<file path="config.mk">
export PLATFORM = ihp-sg13g2
export DESIGN_NAME = traffic_intersection_ctrl
export DESIGN_NICKNAME = d
export VERILOG_FILES = /design/src/rtl/traffic_intersection_ctrl.sv
export SDC_FILE = /design/constraint.sdc
export NUM_CORES = 1
export LEC_CHECK = 0
export BUFFER_PORTS_ARGS = -buffer_cell sg13g2_buf_4
export CAP_MARGIN = 30
export CORE_MARGIN = 25
export CORE_UTILIZATION = 64
export CTS_CLUSTER_SIZE = 8
export DETAILED_ROUTE_END_ITERATION = 10
export PLACE_DENSITY = 0.91
export SETUP_SLACK_MARGIN = 0.4
export SYNTH_ARGS = -nofsm -noshare
export SYNTH_HDL_FRONTEND = slang
export SYNTH_SLANG_ARGS = --single-unit
export TNS_END_PERCENT = 20
</file>
<file path="constraint.sdc">
create_clock -name clock -period 4.1 [get_ports clock]
set_clock_uncertainty 0.05 [all_clocks]
set_input_delay 0.205 -clock clock [delete_from_list [all_inputs] [get_ports clock]]
set_output_delay 0.205 -clock clock [all_outputs]
set_load 0.03 [all_outputs]
</file>
<file path="src/rtl/traffic_intersection_ctrl.sv">
// traffic_intersection_ctrl: demand-driven main/side/pedestrian intersection sequencer
module traffic_intersection_ctrl #(
  parameter int TW = 16,
  parameter int MIN_MAIN_TICS = 60,
  parameter int SIDE_GREEN_TICS = 100,
  parameter int AMBER_TICS = 30,
  parameter int CLEAR_TICS = 10,
  parameter int WALK_TICS = 50
) (
  input  logic       clock,
  input  logic       reset_n,
  input  logic       tic_en,
  input  logic       side_car,
  input  logic       ped_btn,
  output logic       main_red,
  output logic       main_amber,
  output logic       main_green,
  output logic       side_red,
  output logic       side_amber,
  output logic       side_green,
  output logic       walk,
  output logic [2:0] state
);
  typedef enum logic [2:0] {
    MAIN_GREEN = 3'd0,
    MAIN_AMBER = 3'd1,
    CLR_A      = 3'd2,
    SIDE_GREEN = 3'd3,
    SIDE_AMBER = 3'd4,
    CLR_B      = 3'd5,
    WALK       = 3'd6
  } st_t;
  localparam logic [TW-1:0] MM_L = TW'((MIN_MAIN_TICS == 0 ? 1 : MIN_MAIN_TICS) - 1);
  localparam logic [TW-1:0] SG_L = TW'((SIDE_GREEN_TICS == 0 ? 1 : SIDE_GREEN_TICS) - 1);
  localparam logic [TW-1:0] AM_L = TW'((AMBER_TICS == 0 ? 1 : AMBER_TICS) - 1);
  localparam logic [TW-1:0] CL_L = TW'((CLEAR_TICS == 0 ? 1 : CLEAR_TICS) - 1);
  localparam logic [TW-1:0] WK_L = TW'((WALK_TICS == 0 ? 1 : WALK_TICS) - 1);
  st_t st, st_n;
  logic [TW-1:0] timer, timer_n, lim;
  logic side_pend, side_pend_n, ped_pend, ped_pend_n, done;
  // state, phase timer and demand latches; reset discards pending requests
  always_ff @(posedge clock) begin
    if (!reset_n) begin
      st <= MAIN_GREEN;
      timer <= '0;
      side_pend <= 1'b0;
      ped_pend <= 1'b0;
    end else begin
      st <= st_n;
      timer <= timer_n;
      side_pend <= side_pend_n;
      ped_pend <= ped_pend_n;
    end
  end
  // phase sequencing; a phase ends on the tic that completes its last count
  always_comb begin
    st_n = st;
    lim = (st == MAIN_GREEN) ? MM_L :
          (st == MAIN_AMBER || st == SIDE_AMBER) ? AM_L :
          (st == CLR_A || st == CLR_B) ? CL_L :
          (st == SIDE_GREEN) ? SG_L : WK_L;
    done = tic_en && (timer == lim);
    case (st)
      MAIN_GREEN: st_n = (done && (side_pend || ped_pend)) ? MAIN_AMBER : MAIN_GREEN;
      MAIN_AMBER: st_n = done ? CLR_A : MAIN_AMBER;
      CLR_A:      st_n = done ? (side_pend ? SIDE_GREEN : WALK) : CLR_A;
      SIDE_GREEN: st_n = done ? SIDE_AMBER : SIDE_GREEN;
      SIDE_AMBER: st_n = done ? CLR_B : SIDE_AMBER;
      CLR_B:      st_n = done ? (ped_pend ? WALK : MAIN_GREEN) : CLR_B;
      WALK:       st_n = done ? MAIN_GREEN : WALK;
      default:    st_n = MAIN_GREEN;
    endcase
    timer_n = (st_n != st) ? '0 :
              (tic_en && !(st == MAIN_GREEN && timer == MM_L)) ? timer + 1'b1 : timer;
    side_pend_n = (st_n == SIDE_GREEN && st != SIDE_GREEN) ? 1'b0 : (side_pend | side_car);
    ped_pend_n = (st_n == WALK && st != WALK) ? 1'b0 : (ped_pend | ped_btn);
  end
  assign main_green = (st == MAIN_GREEN);
  assign main_amber = (st == MAIN_AMBER);
  assign main_red = !(main_green || main_amber);
  assign side_green = (st == SIDE_GREEN);
  assign side_amber = (st == SIDE_AMBER);
  assign side_red = !(side_green || side_amber);
  assign walk = (st == WALK);
  assign state = st;
endmodule
</file>
======== Word-level counts from Yosys, hierarchy flattened ========
Cells that the tools add are included.
storage, ports and cells
  bits in registers ....................... 21
  input port bits ......................... 5
  word-level logic and storage cells ...... 53
operators by class
  add/sub/neg operators ................... 1
  equal/unequal tests ..................... 13
  mux-type cells .......................... 14
  bitwise logic cells ..................... 3
  reduce and logical (&&, ||, !) cells .... 18
operators with widths
  kind                                                               count
  7-bit 2-to-1 mux                                                   4
  3-bit case mux with 7 select lines                                 1
  3-bit 2-to-1 mux                                                   6
  16-bit by 1-bit adder with 16-bit output (second input constant)   1
  16-bit by 6-bit == test with 1-bit output (second input constant)  1
  16-bit by 7-bit == test with 1-bit output                          1
  3-bit == test (second input constant)                              4
  3-bit by 2-bit == test with 1-bit output (second input constant)   3
  1-bit logical AND                                                  6
  2-bit OR reduction                                                 3
  1-bit logical OR                                                   5
  3-bit by 1-bit == test with 1-bit output (second input constant)   1
  1-bit zero test                                                    3
  3-bit zero test                                                    1
  3-bit by 2-bit != test with 1-bit output (second input constant)   1
  3-bit != test                                                      1
  3-bit != test (second input constant)                              1
  1-bit 2-to-1 mux                                                   2
  2-bit 2-to-1 mux                                                   1
  1-bit OR                                                           2
  1-bit NOT                                                          1

======== Logic depth before layout (Yosys ltp) ========
Gate-level depths: netlist of run 1.
  word-level depth ........................ 13
  gate-level depth with buffers ........... 10
  depth with buffers taken out ............ 6

======== Worst setup path after synthesis of run 1 ========
No wires, ideal clock.
  kind .................................... register -> register
  start point ............................. register st[0] (netlist: state[0])
  end point ............................... register timer[10]
  setup time .............................. 0.120 ns
  data arrival time ....................... 1.599 ns
  path slack .............................. 2.331 ns
  cell stages (with the launch flop) ...... 10
  buffers on the path ..................... 3
  cells stage by stage .................... dfrbpq_1 inv_2 nor3_1 a22oi_1 a221oi_1 buf_4 a21o_2 buf_8 buf_16 a21oi_2
between the ends
  longest elaborated chain between the ends .. 12
  elaborated cells on any way between the ends .. 29
  those cells by class .................... eq/ne: 8; mux: 12; reduce/logical: 9
ends and longest elaborated chain
  element                                     RTL line  text
  start, declared                             38        st_t st, st_n;
  start signal, assigned                      49        st <= st_n;
  3-bit by 2-bit == test with 1-bit output *  -
  via side_green                              20        output logic side_green,
  7-bit 2-to-1 mux                            61        (st == SIDE_GREEN) ? SG_L : WK_L;
  7-bit 2-to-1 mux                            60        (st == CLR_A || st == CLR_B) ? CL_L :
  7-bit 2-to-1 mux                            59        (st == MAIN_AMBER || st == SIDE_AMBER) ? AM_L :
  7-bit 2-to-1 mux                            58        lim = (st == MAIN_GREEN) ? MM_L :
  16-bit by 7-bit == test with 1-bit output   62        done = tic_en && (timer == lim);
  1-bit logical AND                           62
  1-bit logical AND                           64        MAIN_GREEN: st_n = (done && (side_pend || ped_pend)) ? MAIN_AMBER : MAIN_GREEN;
  1-bit 2-to-1 mux                            64
  3-bit case mux with 7 select lines *        63        case (st)
  3-bit != test *                             73        timer_n = (st_n != st) ? '0 :
  2-bit OR reduction (no source line) *       -
  end signal, assigned                        50        timer <= timer_n;
  end, declared                               39        logic [TW-1:0] timer, timer_n, lim;
The timed path passes the listed nets; every way through them passes the cells marked *.
A chain may end at the register's enable or synchronous reset.

======== Worst setup path in the final report of run 1 ========
  start point ............................. register st[1] (netlist: state[1])
  end point ............................... register timer[14]
between the ends
  longest elaborated chain between the ends .. 12
  elaborated cells on any way between the ends .. 29
  those cells by class .................... eq/ne: 8; mux: 12; reduce/logical: 9
ends and longest elaborated chain
  element                                                           RTL line
  3-bit by 2-bit == test with 1-bit output (tied with other cells)  61, 63
  7-bit 2-to-1 mux / 1-bit logical OR (equally long branches)       61, 60
  7-bit 2-to-1 mux                                                  60
  7-bit 2-to-1 mux                                                  59
  7-bit 2-to-1 mux                                                  58
  16-bit by 7-bit == test with 1-bit output                         62
  1-bit logical AND                                                 62
  1-bit logical AND                                                 64
  1-bit 2-to-1 mux                                                  64
  3-bit case mux with 7 select lines                                63
  3-bit != test                                                     73
  2-bit OR reduction (no source line)                               -
Parallel ways exist; a longest one is shown, timed or not.

==> impl_metrics.json, run 1 <==
{
  "status": "finished, final reports clean",
  "fin_ws_ns": 2.05,
  "area_delta_synth_final_pct": 10.5,
  "postCtsResizedCells": 0,
  "hold_viol_final": 0,
  "via_per_inst": 6.54,
  "n_tap_cell": 0,
  "ys_seq_area_share_pct": 36.4,
  "synth_cell_type_count": 37,
  "ys_seq_elements": 21,
  "crit_fanout": 8,
  "finalCritPeriodShare_pct": 50.0,
  "start_util_pct": 66.8,
  "drc": 0,
  "hold_path.class": "in2reg",
  "synth_area_leaders": "dfrbpq_1 (36%), a21oi_2 (5.1%), nand3_1 (4.5%)",
  "ios": 15,
  "final_layout_size_suffix_gt1_share_pct": 15.9,
  "worst-setup-path-type": "reg2reg",
  "power_switching_w": 0.0000598,
  "synthFlopType": "dfrbpq_1",
  "cts_root_buf": "buf_2",
  "cts_tree": "built",
  "cts_setup_buffers": 0,
  "rr_startpoint": "state[1]$_SDFF_PN0_",
  "numCtsBuffers": 5,
  "synth_area_sq_mm": 0.00282,
  "syn_inst": 182,
  "clkLatencyLatePin_ns": 0.21,
  "die_w_um": 116,
  "wire_per_inst_um": 22.4,
  "dieHeight_um": 116,
  "dr.pass1.iters": 4,
  "worst_path_most_repeated_cell": "buf_1",
  "io_buffer_count": 14,
  "rsz0062_at_grt": "false",
  "rows": 17,
  "gp_congestion": 0.511,
  "grt_pass1_vias": 1412,
  "grt_max_degree": 9,
  "cp-start-kind": "flop",
  "antenna_found_initial": 0,
  "coreArea_sq_mm": 0.00423,
  "crit_slowest_cell": "dfrbpq_1",
  "grt_overflow_total": 0,
  "p_comb_share_pct": 4.2,
  "hold_ws_ns": 0.114,
  "path_cells": "buf_1 -> buf_1 -> inv_2 -> nor3_1 -> a22oi_1 -> a221oi_1 -> buf_1 -> a21o_2 -> buf_1 -> a21oi_2",
  "dieArea_sq_mm": 0.0136,
  "period_needed_ns": 2.05,
  "yosysWarnings": 1,
  "worstPathRequired_ns": 4.13,
  "p_int_w": 0.000310,
  "vdd_ir_drop_max_v": 0.00222,
  "switching_share_pct": 16.1,
  "power_leakage_nw": 85.2,
  "max_cap_viol_count": 0,
  "dpl_worst_slack_ns": 2.10,
  "wl_mm": 5.09,
  "routed-via-count": 1485,
  "cpPeakStageDelay_ns": 0.22,
  "synth_top_cell_by_area": "dfrbpq_1",
  "p_clk_share_pct": 20.0,
  "relSlewSlack_pct": 90.0,
  "worstPathArrival_ns": 2.08,
  "yosys-top-cells-count": "dfrbpq_1 (21), nand3_1 (14), nand2_1 (13), a21oi_1 (12)",
  "grt_pass1_wl_mm": 8.45,
  "powerDensity_mw_per_mm2": 119,
  "drtAntennaViolNets": 0,
  "avgSynthCellArea_sq_um": 15.5,
  "slew_viol_final": 0,
  "endpoint_kind": "flop",
  "max_freq_ghz": 0.487,
  "tns_ns": 0,
  "drtIter0Drc": 143,
  "clock_path_buffers": 2,
  "clkTransAtPathRegs_ns": 0.07,
  "cts_hold_buf": 0,
  "final_nets": 231,
  "hpwl_mm": 3.99,
  "drv_fanout": 0,
  "worstHoldStart": "reset_n",
  "synth_top_area_share_pct": 36.4,
  "cts_sinks": 21,
  "setup_viol": 0,
  "seq_power_share_pct": 75.8,
  "diodes": 0,
  "grt_util_all_layers_pct": 5.41,
  "cp-startpoint": "state[1]$_SDFF_PN0_",
  "tightestPinTransition_ns": 0.252,
  "yosysMostFrequentCell": "dfrbpq_1",
  "htree_num_levels": 2
}
==> final timing paths <==
| kind | to | slack, ns | depth (start not counted) |
|---|---|---|---|
| setup / recovery | timer[14]$_SDFFE_PP0P_ | 2.05 | 10 |
| hold / removal | side_pend$_SDFF_PP0_ | 0.11 | 3 |
| setup reg to reg | timer[14]$_SDFFE_PP0P_ | 2.05 | 10 |
| hold reg to reg | timer[15]$_SDFFE_PP0P_ | 0.33 | 3 |
==> registers in the layout, indices dropped and copies added (netlist names) <==
register   count
timer         16
state          3
ped_pend       1
side_pend      1
==> power groups by stage <==
| stage | clock, W | combinational, W | sequential [W] |
|---|---|---|---|
| after floorplan | 0 | 0.00000980 | 0.000285 |
| after global placement | 0 | 0.0000141 | 0.000286 |
| after detailed placement | 0 | 0.0000147 | 0.000286 |
| after CTS | 0.0000758 | 0.0000148 | 0.000281 |
| after global routing | 0.0000869 | 0.0000172 | 0.000280 |
| final | 0.0000741 | 0.0000155 | 0.000281 |
==> metrics by stage <==
stage,total power (W),instances,util [%],area [sq um]
after floorplan,0.000295,202,-,2970
after global placement,0.000300,219,72.3,3060
after detailed placement,0.000301,219,72.3,3060
after CTS,0.000371,227,73.8,3120
after global routing,0.000384,227,73.8,3120
final,0.000370,227,73.8,3120
==> routing by layer <==
metal   vias to the layer above  global-route usage [%]  wire length (um)
Metal5                        -                       0                 5
Metal4                        2                   0.203               355
Metal3                       87                    7.85              2200
Metal2                      669                    14.4              2530
Metal1                      727                       -                 -
==> cell usage in the layout, fill, tap and decap left out <==
| cell type | instances |
|---|---|
| a21oi_1 | 12 |
| xor2_1 | 3 |
| dfrbpq_1 | 21 |
| a21o_1 | 5 |
| inv_2 | 2 |
| a21o_2 | 1 |
| a221oi_1 | 3 |
| or3_1 | 2 |
| a21oi_2 | 10 |
| buf_2 | 5 |
| and4_1 | 6 |
| and3_1 | 3 |
| nand2b_1 | 10 |
| nand4_1 | 5 |
| nor3_1 | 5 |
| tiehi | 21 |
| o21ai_1 | 8 |
| a22oi_1 | 3 |
| or2_1 | 1 |
| nand3_1 | 14 |
| mux2_1 | 2 |
| nor4_2 | 1 |
| and2_1 | 4 |
| nor2b_1 | 3 |
| nor2_2 | 1 |
| xnor2_1 | 7 |
| nor2_1 | 10 |
| nor3_2 | 1 |
| nand3b_1 | 4 |
| buf_1 | 14 |
| nand2_1 | 13 |
| mux2_2 | 1 |
| or4_1 | 2 |
| inv_1 | 10 |
| buf_4 | 14 |
==> cell type report <==
cell class / count / area (sq um)
flip-flops and latches: 21 / 1030
clock buffers: 5 / 45.4
multi-input cells: 140 / 1520
clock inverters: 3 / 16.3
repair buffers: 28 / 305
fillers: 193 / 1110
inverters: 9 / 52.6
tie cells: 21 / 152
==> critical path, delay by kind of cell (launching register included) <==
family	cells	cell delay [ns]
simple gates	1	0.20
buf+inv	5	0.86
flops	1	0.22
compound gates	4	0.61
==> logic make-up after synthesis <==
kind of cell | synth area share, %
DFF | 36.4
other | 0.257
AOI/OAI and AO/OA | 17.0
buffers and inverters | 9.51
and+or+nand+nor | 29.6
muxes | 1.99
xor gates and xnor gates | 5.14
No activity file was read; power rests on OpenSTA's default activity.
==> inputs of run 2 (changes only) <==
--- a/config.mk
+++ b/config.mk
@@ -8,10 +8,10 @@
 export BUFFER_PORTS_ARGS = -buffer_cell sg13g2_buf_4
 export CAP_MARGIN = 30
 export CORE_MARGIN = 25
-export CORE_UTILIZATION = 64
+export CORE_UTILIZATION = 60
 export CTS_CLUSTER_SIZE = 8
 export DETAILED_ROUTE_END_ITERATION = 10
-export PLACE_DENSITY = 0.91
+export PLACE_DENSITY = 0.86
 export SETUP_SLACK_MARGIN = 0.4
 export SYNTH_ARGS = -nofsm -noshare
 export SYNTH_HDL_FRONTEND = slang
==> constraint.sdc (replaced) <==
create_clock -name clock -period 1.9 [get_ports clock]
set_clock_uncertainty 0.05 [all_clocks]
set_input_delay 0.095 -clock clock [delete_from_list [all_inputs] [get_ports clock]]
set_output_delay 0.095 -clock clock [all_outputs]
set_load 0.03 [all_outputs]
==> run 2 against run 1 <==
Net effect:
- critical path depth stayed put
- clock-buffer cell count unchanged
- sequential power up 120%
- worst hold slack worse by 0.10 ns
- fmax up 32%
- register-to-register slack lost 1.7 ns
- global-route usage is essentially flat
- non-clock buffer count is 17 higher
- sequential share of layout area fell by 2.4 points
- die area is 3.8% higher
- via count grew 5.7%
- critical path type unchanged
==> impl_metrics.json, run 2 (synthesis results as in run 1) <==
{
  "seq_area_sq_mm": 0.00103,
  "final_nets": 248,
  "vdd_ir_drop_max_v": 0.00327,
  "largest_register_ffs": 16,
  "grt_max_degree": 9,
  "finalCritPeriodShare_pct": 81.8,
  "clkTransAtPathRegs_ns": 0.08,
  "antenna_found_initial": 0,
  "wire_per_inst_um": 23.3,
  "layout_commonest_cell": "tiehi",
  "max_cap_viol_count": 0,
  "drc": 0,
  "final_cell_mix": "tiehi (21), buf_1 (20), dfrbpq_1 (18), buf_4 (16), nand3_1 (14)",
  "ios": 15,
  "grt_util_all_layers_pct": 5.37,
  "drtAntennaViolNets": 0,
  "rr_startpoint": "state[1]$_SDFF_PN0_",
  "drtIter0Drc": 125,
  "tns_ns": 0,
  "setup_viol": 0,
  "tightestPinTransition_ns": 0.225,
  "cts_root_buf": "buf_2",
  "final_util_pct": 77.6,
  "worst-setup-path-type": "reg2reg",
  "routed-via-count": 1569,
  "worst_path_most_repeated_cell": "buf_1",
  "worst_r2r_path_depth": 10,
  "dieArea_sq_mm": 0.0141,
  "hold_viol_final": 0,
  "clkLatencyLatePin_ns": 0.21,
  "clock_path_buffers": 2,
  "hold-path-cell-count": 3,
  "power_leakage_nw": 86.3,
  "rrSetupSlack_ns": 0.35,
  "power.total_w": 0.000805,
  "post_dp_cell_area_sq_mm": 0.00308,
  "slew_viol_final": 0,
  "worstPathRequired_ns": 1.92,
  "crit_slowest_cell": "dfrbpq_2",
  "largest-register": "timer",
  "worstReg2RegEnd": "timer[12]$_SDFFE_PP0P_",
  "hold_end": "side_pend$_SDFF_PP0_",
  "wl_mm": 5.68,
  "worstHoldStart": "side_car",
  "powerDensity_mw_per_mm2": 238,
  "max_freq_ghz": 0.643,
  "cp-start-kind": "flop",
  "area_delta_synth_final_pct": 19.6,
  "fill_cells": 177,
  "cp_num_buf_inv": 4,
  "hold_path.class": "in2reg",
  "cts_sinks": 21,
  "final_area_sq_mm": 0.00338,
  "dr.pass1.iters": 4,
  "n_tap_cell": 0,
  "hpwl_mm": 3.93,
  "dieHeight_um": 119,
  "crit_family": "buffers and inverters",
  "die_w_um": 119,
  "grt_overflow_total": 0,
  "relSlewSlack_pct": 91.0,
  "start_util_pct": 64.9,
  "rows": 17,
  "cts_tree": "built",
  "io_buffer_count": 14,
  "via_per_inst": 6.43,
  "period_needed_ns": 1.55,
  "final_layout_size_suffix_gt1_share_pct": 20.9,
  "rsz0062_at_grt": "true",
  "multi_input_area_sq_mm": 0.00153,
  "status": "finished, final reports clean",
  "numCtsBuffers": 5,
  "crit_fanout": 8,
  "grt_pass1_vias": 1468,
  "htree_num_levels": 2,
  "path_cells": "nor3_2 -> buf_1 -> buf_1 -> a21oi_1 -> nand3_1 -> a221oi_1 -> buf_2 -> mux2_2 -> buf_8 -> a21oi_2",
  "endpoint_kind": "flop",
  "grt_pass1_wl_mm": 8.74,
  "coreArea_sq_mm": 0.00435,
  "gp_congestion": 0.509,
  "worstPathArrival_ns": 1.58,
  "diodes": 0,
  "cpPeakStageDelay_ns": 0.24,
  "drv_fanout": 0
}
==> run 2: power breakdown <==
group          switching, W  internal, W
sequential       0.00000678     0.000600
clock              0.000106    0.0000575
combinational     0.0000205    0.0000152
==> run 2: worst max-delay path by stage <==
stage                        start                      to  slack [ns]  cells past startpoint
2_1_floorplan  state[2]$_SDFF_PN0_  timer[10]$_SDFFE_PP0P_        0.34                     10
3_3_place_gp   state[2]$_SDFF_PN0_  timer[10]$_SDFFE_PP0P_        0.30                      8
3_5_place_dp   state[2]$_SDFF_PN0_  timer[12]$_SDFFE_PP0P_        0.19                      8
4_1_cts        state[1]$_SDFF_PN0_  timer[12]$_SDFFE_PP0P_        0.40                      9
5_1_grt        state[1]$_SDFF_PN0_   timer[9]$_SDFFE_PP0P_        0.24                     10
6_report       state[1]$_SDFF_PN0_  timer[12]$_SDFFE_PP0P_        0.35                     10
==> run 2: worst register-to-register path, stage delays in order (launching register included) <==
cell and delay, ns:
dfrbpq_2 0.24, nor3_2 0.19, buf_1 0.13, buf_1 0.09
a21oi_1 0.10, nand3_1 0.07, a221oi_1 0.05, buf_2 0.13
mux2_2 0.18, buf_8 0.11, a21oi_2 0.07
==> run 2: timing repair <==
item                       in CTS  in global routing
hold endpoints to repair        4                  1
hold buffers                    1                  1
setup buffers                   6                  8
cloned                          0                  0
setup endpoints to repair      21                 21
gates resized for setup         8                 13
pin swaps                       2                  5
==> run 2: area by class of cell <==
class,count,share of cell area [%]
Multi-Input combinational cell,140,45.3
Tie cell,21,4.51
Inverter,9,1.56
Clock inverter,3,0.484
Timing Repair Buffer,45,16.2
Sequential cell,21,30.6
Clock buffer,5,1.34
==> run 2: per-stage QoR <==
step	worst slack, ns	hold slack [ns]	cells
6_report	0.346	0.0135	244
5_1_grt	0.243	0.00538	244
4_1_cts	0.405	0.0153	235
3_5_place_dp	0.189	0.220	220
3_3_place_gp	0.300	0.217	220
2_1_floorplan	0.336	0.177	202
==> run 2: metal layers <==
layer	track usage [%]	part of all wire, %	vias up	routed length (um)
Metal2	14.1	52	724	2970
Metal1	-	-	763	-
Metal3	7.88	40	80	2260
Metal4	0.301	7.8	2	441
Metal5	0	0.088	-	5
==> inputs of run 3 (changes only) <==
--- a/config.mk
+++ b/config.mk
@@ -8,10 +8,10 @@
 export BUFFER_PORTS_ARGS = -buffer_cell sg13g2_buf_4
 export CAP_MARGIN = 30
 export CORE_MARGIN = 25
-export CORE_UTILIZATION = 60
+export CORE_UTILIZATION = 54
 export CTS_CLUSTER_SIZE = 8
 export DETAILED_ROUTE_END_ITERATION = 10
-export PLACE_DENSITY = 0.86
+export PLACE_DENSITY = 0.82
 export SETUP_SLACK_MARGIN = 0.4
 export SYNTH_ARGS = -nofsm -noshare
 export SYNTH_HDL_FRONTEND = slang
==> constraint.sdc (replaced) <==
create_clock -name clock -period 1.3 [get_ports clock]
set_clock_uncertainty 0.05 [all_clocks]
set_input_delay 0.065 -clock clock [delete_from_list [all_inputs] [get_ports clock]]
set_output_delay 0.065 -clock clock [all_outputs]
set_load 0.03 [all_outputs]
==> run 3 against run 2 <==
Net effect:
- the flow now finishes with violations (negative setup slack)
- largest power group unchanged
- worst setup slack lost 0.52 ns
- critical path depth did not move
- register-to-register slack lost 0.52 ns
- critical endpoint is now timer[8]$_SDFFE_PP0P_
- flip-flop and latch count is the same
==> impl_metrics.json, run 3 (synthesis results as in run 1) <==
{
  "status": "complete, but fails checks",
  "failed_checks": "negative setup slack",
  "diodes": 0,
  "start_util_pct": 58.0,
  "stdcell_count": 278,
  "cts_root_buf": "buf_4",
  "cts_sinks": 21,
  "rows": 18,
  "tns_ns": -3.06,
  "grt_pass1_wl_mm": 9.69,
  "dieHeight_um": 122,
  "hold_path.class": "in2reg",
  "grt_max_degree": 9,
  "via_per_inst": 6.09,
  "period_needed_ns": 1.47,
  "final_util_pct": 77.5,
  "max_freq_ghz": 0.679,
  "finalCritPeriodShare_pct": 113,
  "coreArea_sq_mm": 0.00487,
  "power_leakage_nw": 99.4,
  "area_delta_synth_final_pct": 33.6,
  "largest_register_ffs": 16,
  "cp-start-kind": "flop",
  "hold_end": "side_pend$_SDFF_PP0_",
  "hold_viol_final": 0,
  "ios": 15,
  "worstPathRequired_ns": 1.32,
  "worst-setup-path-type": "reg2reg",
  "max_cap_viol_count": 0,
  "dr_wl_metal4_um": 640,
  "relSlewSlack_pct": 92.9,
  "final_layout_size_suffix_gt1_share_pct": 24.8,
  "die_w_um": 122,
  "htree_num_levels": 2,
  "clkLatencyLatePin_ns": 0.20,
  "rsz0062_at_grt": "true",
  "wl_mm": 6.04,
  "clkTransAtPathRegs_ns": 0.05,
  "tightestPinTransition_ns": 0.177,
  "crit_fanout": 8,
  "drtAntennaViolNets": 0,
  "numCtsBuffers": 5,
  "dpl_worst_slack_ns": -0.249,
  "vdd_ir_drop_max_v": 0.00529,
  "final_cell_mix": "buf_1 (46), tiehi (21), dfrbpq_1 (18), buf_4 (16)",
  "drv_fanout": 0,
  "final_nets": 282,
  "setup_viol": 21,
  "drc": 0,
  "drtIter0Drc": 108,
  "wl_metal3_mm": 2.25,
  "crit_slowest_cell": "dfrbpq_2",
  "worst_r2r_path_depth": 10,
  "antenna_found_initial": 0,
  "fin_ws_ns": -0.173,
  "routed-via-count": 1692,
  "worstHoldStart": "side_car",
  "cts_tree": "built",
  "wl_metal2_mm": 3.15,
  "rr_startpoint": "state[1]$_SDFF_PN0_",
  "dr.pass1.iters": 4,
  "worst_path_most_repeated_cell": "buf_1",
  "cpPeakStageDelay_ns": 0.23,
  "n_tap_cell": 0,
  "post_dp_cell_area_sq_mm": 0.00344,
  "gp_congestion": 0.486,
  "rrSetupSlack_ns": -0.17,
  "path_cells": "nor3_2 -> buf_1 -> buf_1 -> a21oi_1 -> nand3_1 -> a221oi_1 -> buf_2 -> mux2_2 -> buf_8 -> a21oi_2",
  "grt_pass1_vias": 1618,
  "wire_per_inst_um": 21.7,
  "dp_cells": 260,
  "grt_overflow_total": 0,
  "grt_util_all_layers_pct": 5.89,
  "io_buffer_count": 14,
  "hold-path-cell-count": 3,
  "final_area_sq_mm": 0.00377,
  "fill_cells": 207,
  "layout_commonest_cell": "buf_1",
  "powerDensity_mw_per_mm2": 334,
  "largest-register": "timer",
  "clock_path_buffers": 2,
  "hpwl_mm": 4.59,
  "cts_hold_buf": 0,
  "dieArea_sq_mm": 0.0150,
  "slew_viol_final": 0,
  "worstPathArrival_ns": 1.49,
  "endpoint_kind": "flop",
  "worstReg2RegEnd": "timer[8]$_SDFFE_PP0P_"
}
==> run 3: cell count changes in the layout (fill, tap and decap cells not counted), sizes merged <==
cell / previous run / this run
dlygate4sd3: 2 / 0
buf: 48 / 84
==> run 3: stage by stage <==
| step | hold slack, ns | total power (W) |
|---|---|---|
| finish | 0.00637 | 0.00126 |
| global route | 0.00996 | 0.00130 |
| CTS | 0.00881 | 0.00126 |
| detailed placement | 0.225 | 0.000953 |
| global placement | 0.213 | 0.000950 |
| floorplan | 0.147 | 0.000931 |
==> run 3: worst max-delay path: cells and delay by family, from the launching register on <==
family / cells / cell delay (ns)
DFF: 1 / 0.23
muxes: 1 / 0.19
AOI/OAI and AO/OA: 3 / 0.20
and+or+nand+nor: 2 / 0.23
buffers and inverters: 4 / 0.44
==> run 3: timing repair <==
item / in CTS / in global routing
pin swaps: 6 / 9
gates resized for setup: 17 / 15
setup endpoints to repair: 29 / 29
setup buffers: 5 / 5
==> run 3: worst max-delay path by stage <==
stage | startpoint | end | slack (ns) | cells after the start
2_1_floorplan | state[2]$_SDFF_PN0_ | timer[10]$_SDFFE_PP0P_ | -0.26 | 10
3_3_place_gp | state[0]$_SDFF_PN0_ | state[0]$_SDFF_PN0_ | -0.13 | 7
3_5_place_dp | state[0]$_SDFF_PN0_ | state[2]$_SDFF_PN0_ | -0.25 | 7
4_1_cts | state[2]$_SDFF_PN0_ | timer[10]$_SDFFE_PP0P_ | -0.15 | 9
5_1_grt | state[2]$_SDFF_PN0_ | timer[2]$_SDFFE_PP0P_ | -0.27 | 9
6_report | state[1]$_SDFF_PN0_ | timer[8]$_SDFFE_PP0P_ | -0.17 | 10
==> run 3: where the power goes <==
part           internal, W  total [W]  switching (W)
combinational    0.0000223  0.0000545      0.0000322
clock             0.000149   0.000314       0.000165
sequential        0.000882   0.000891     0.00000933
total              0.00105    0.00126       0.000207
==> run 3: area by class of cell <==
class | count | area, sq um | area share (%)
clock buffer | 5 | 72.6 | 1.92
sequential | 21 | 1030 | 27.4
inverter | 9 | 52.6 | 1.39
timing repair buffer | 79 | 882 | 23.4
tie | 21 | 152 | 4.04
clock inverter | 3 | 16.3 | 0.433
multi-input combinational | 140 | 1560 | 41.4
==> run 3: routing by layer <==
metal   GRT usage, %  up-vias  part of all wire (%)
Metal4         0.837        5                    11
Metal1             -      833                     -
Metal5             0        -                  0.12
Metal3          8.25      111                    37
Metal2          15.4      743                    52
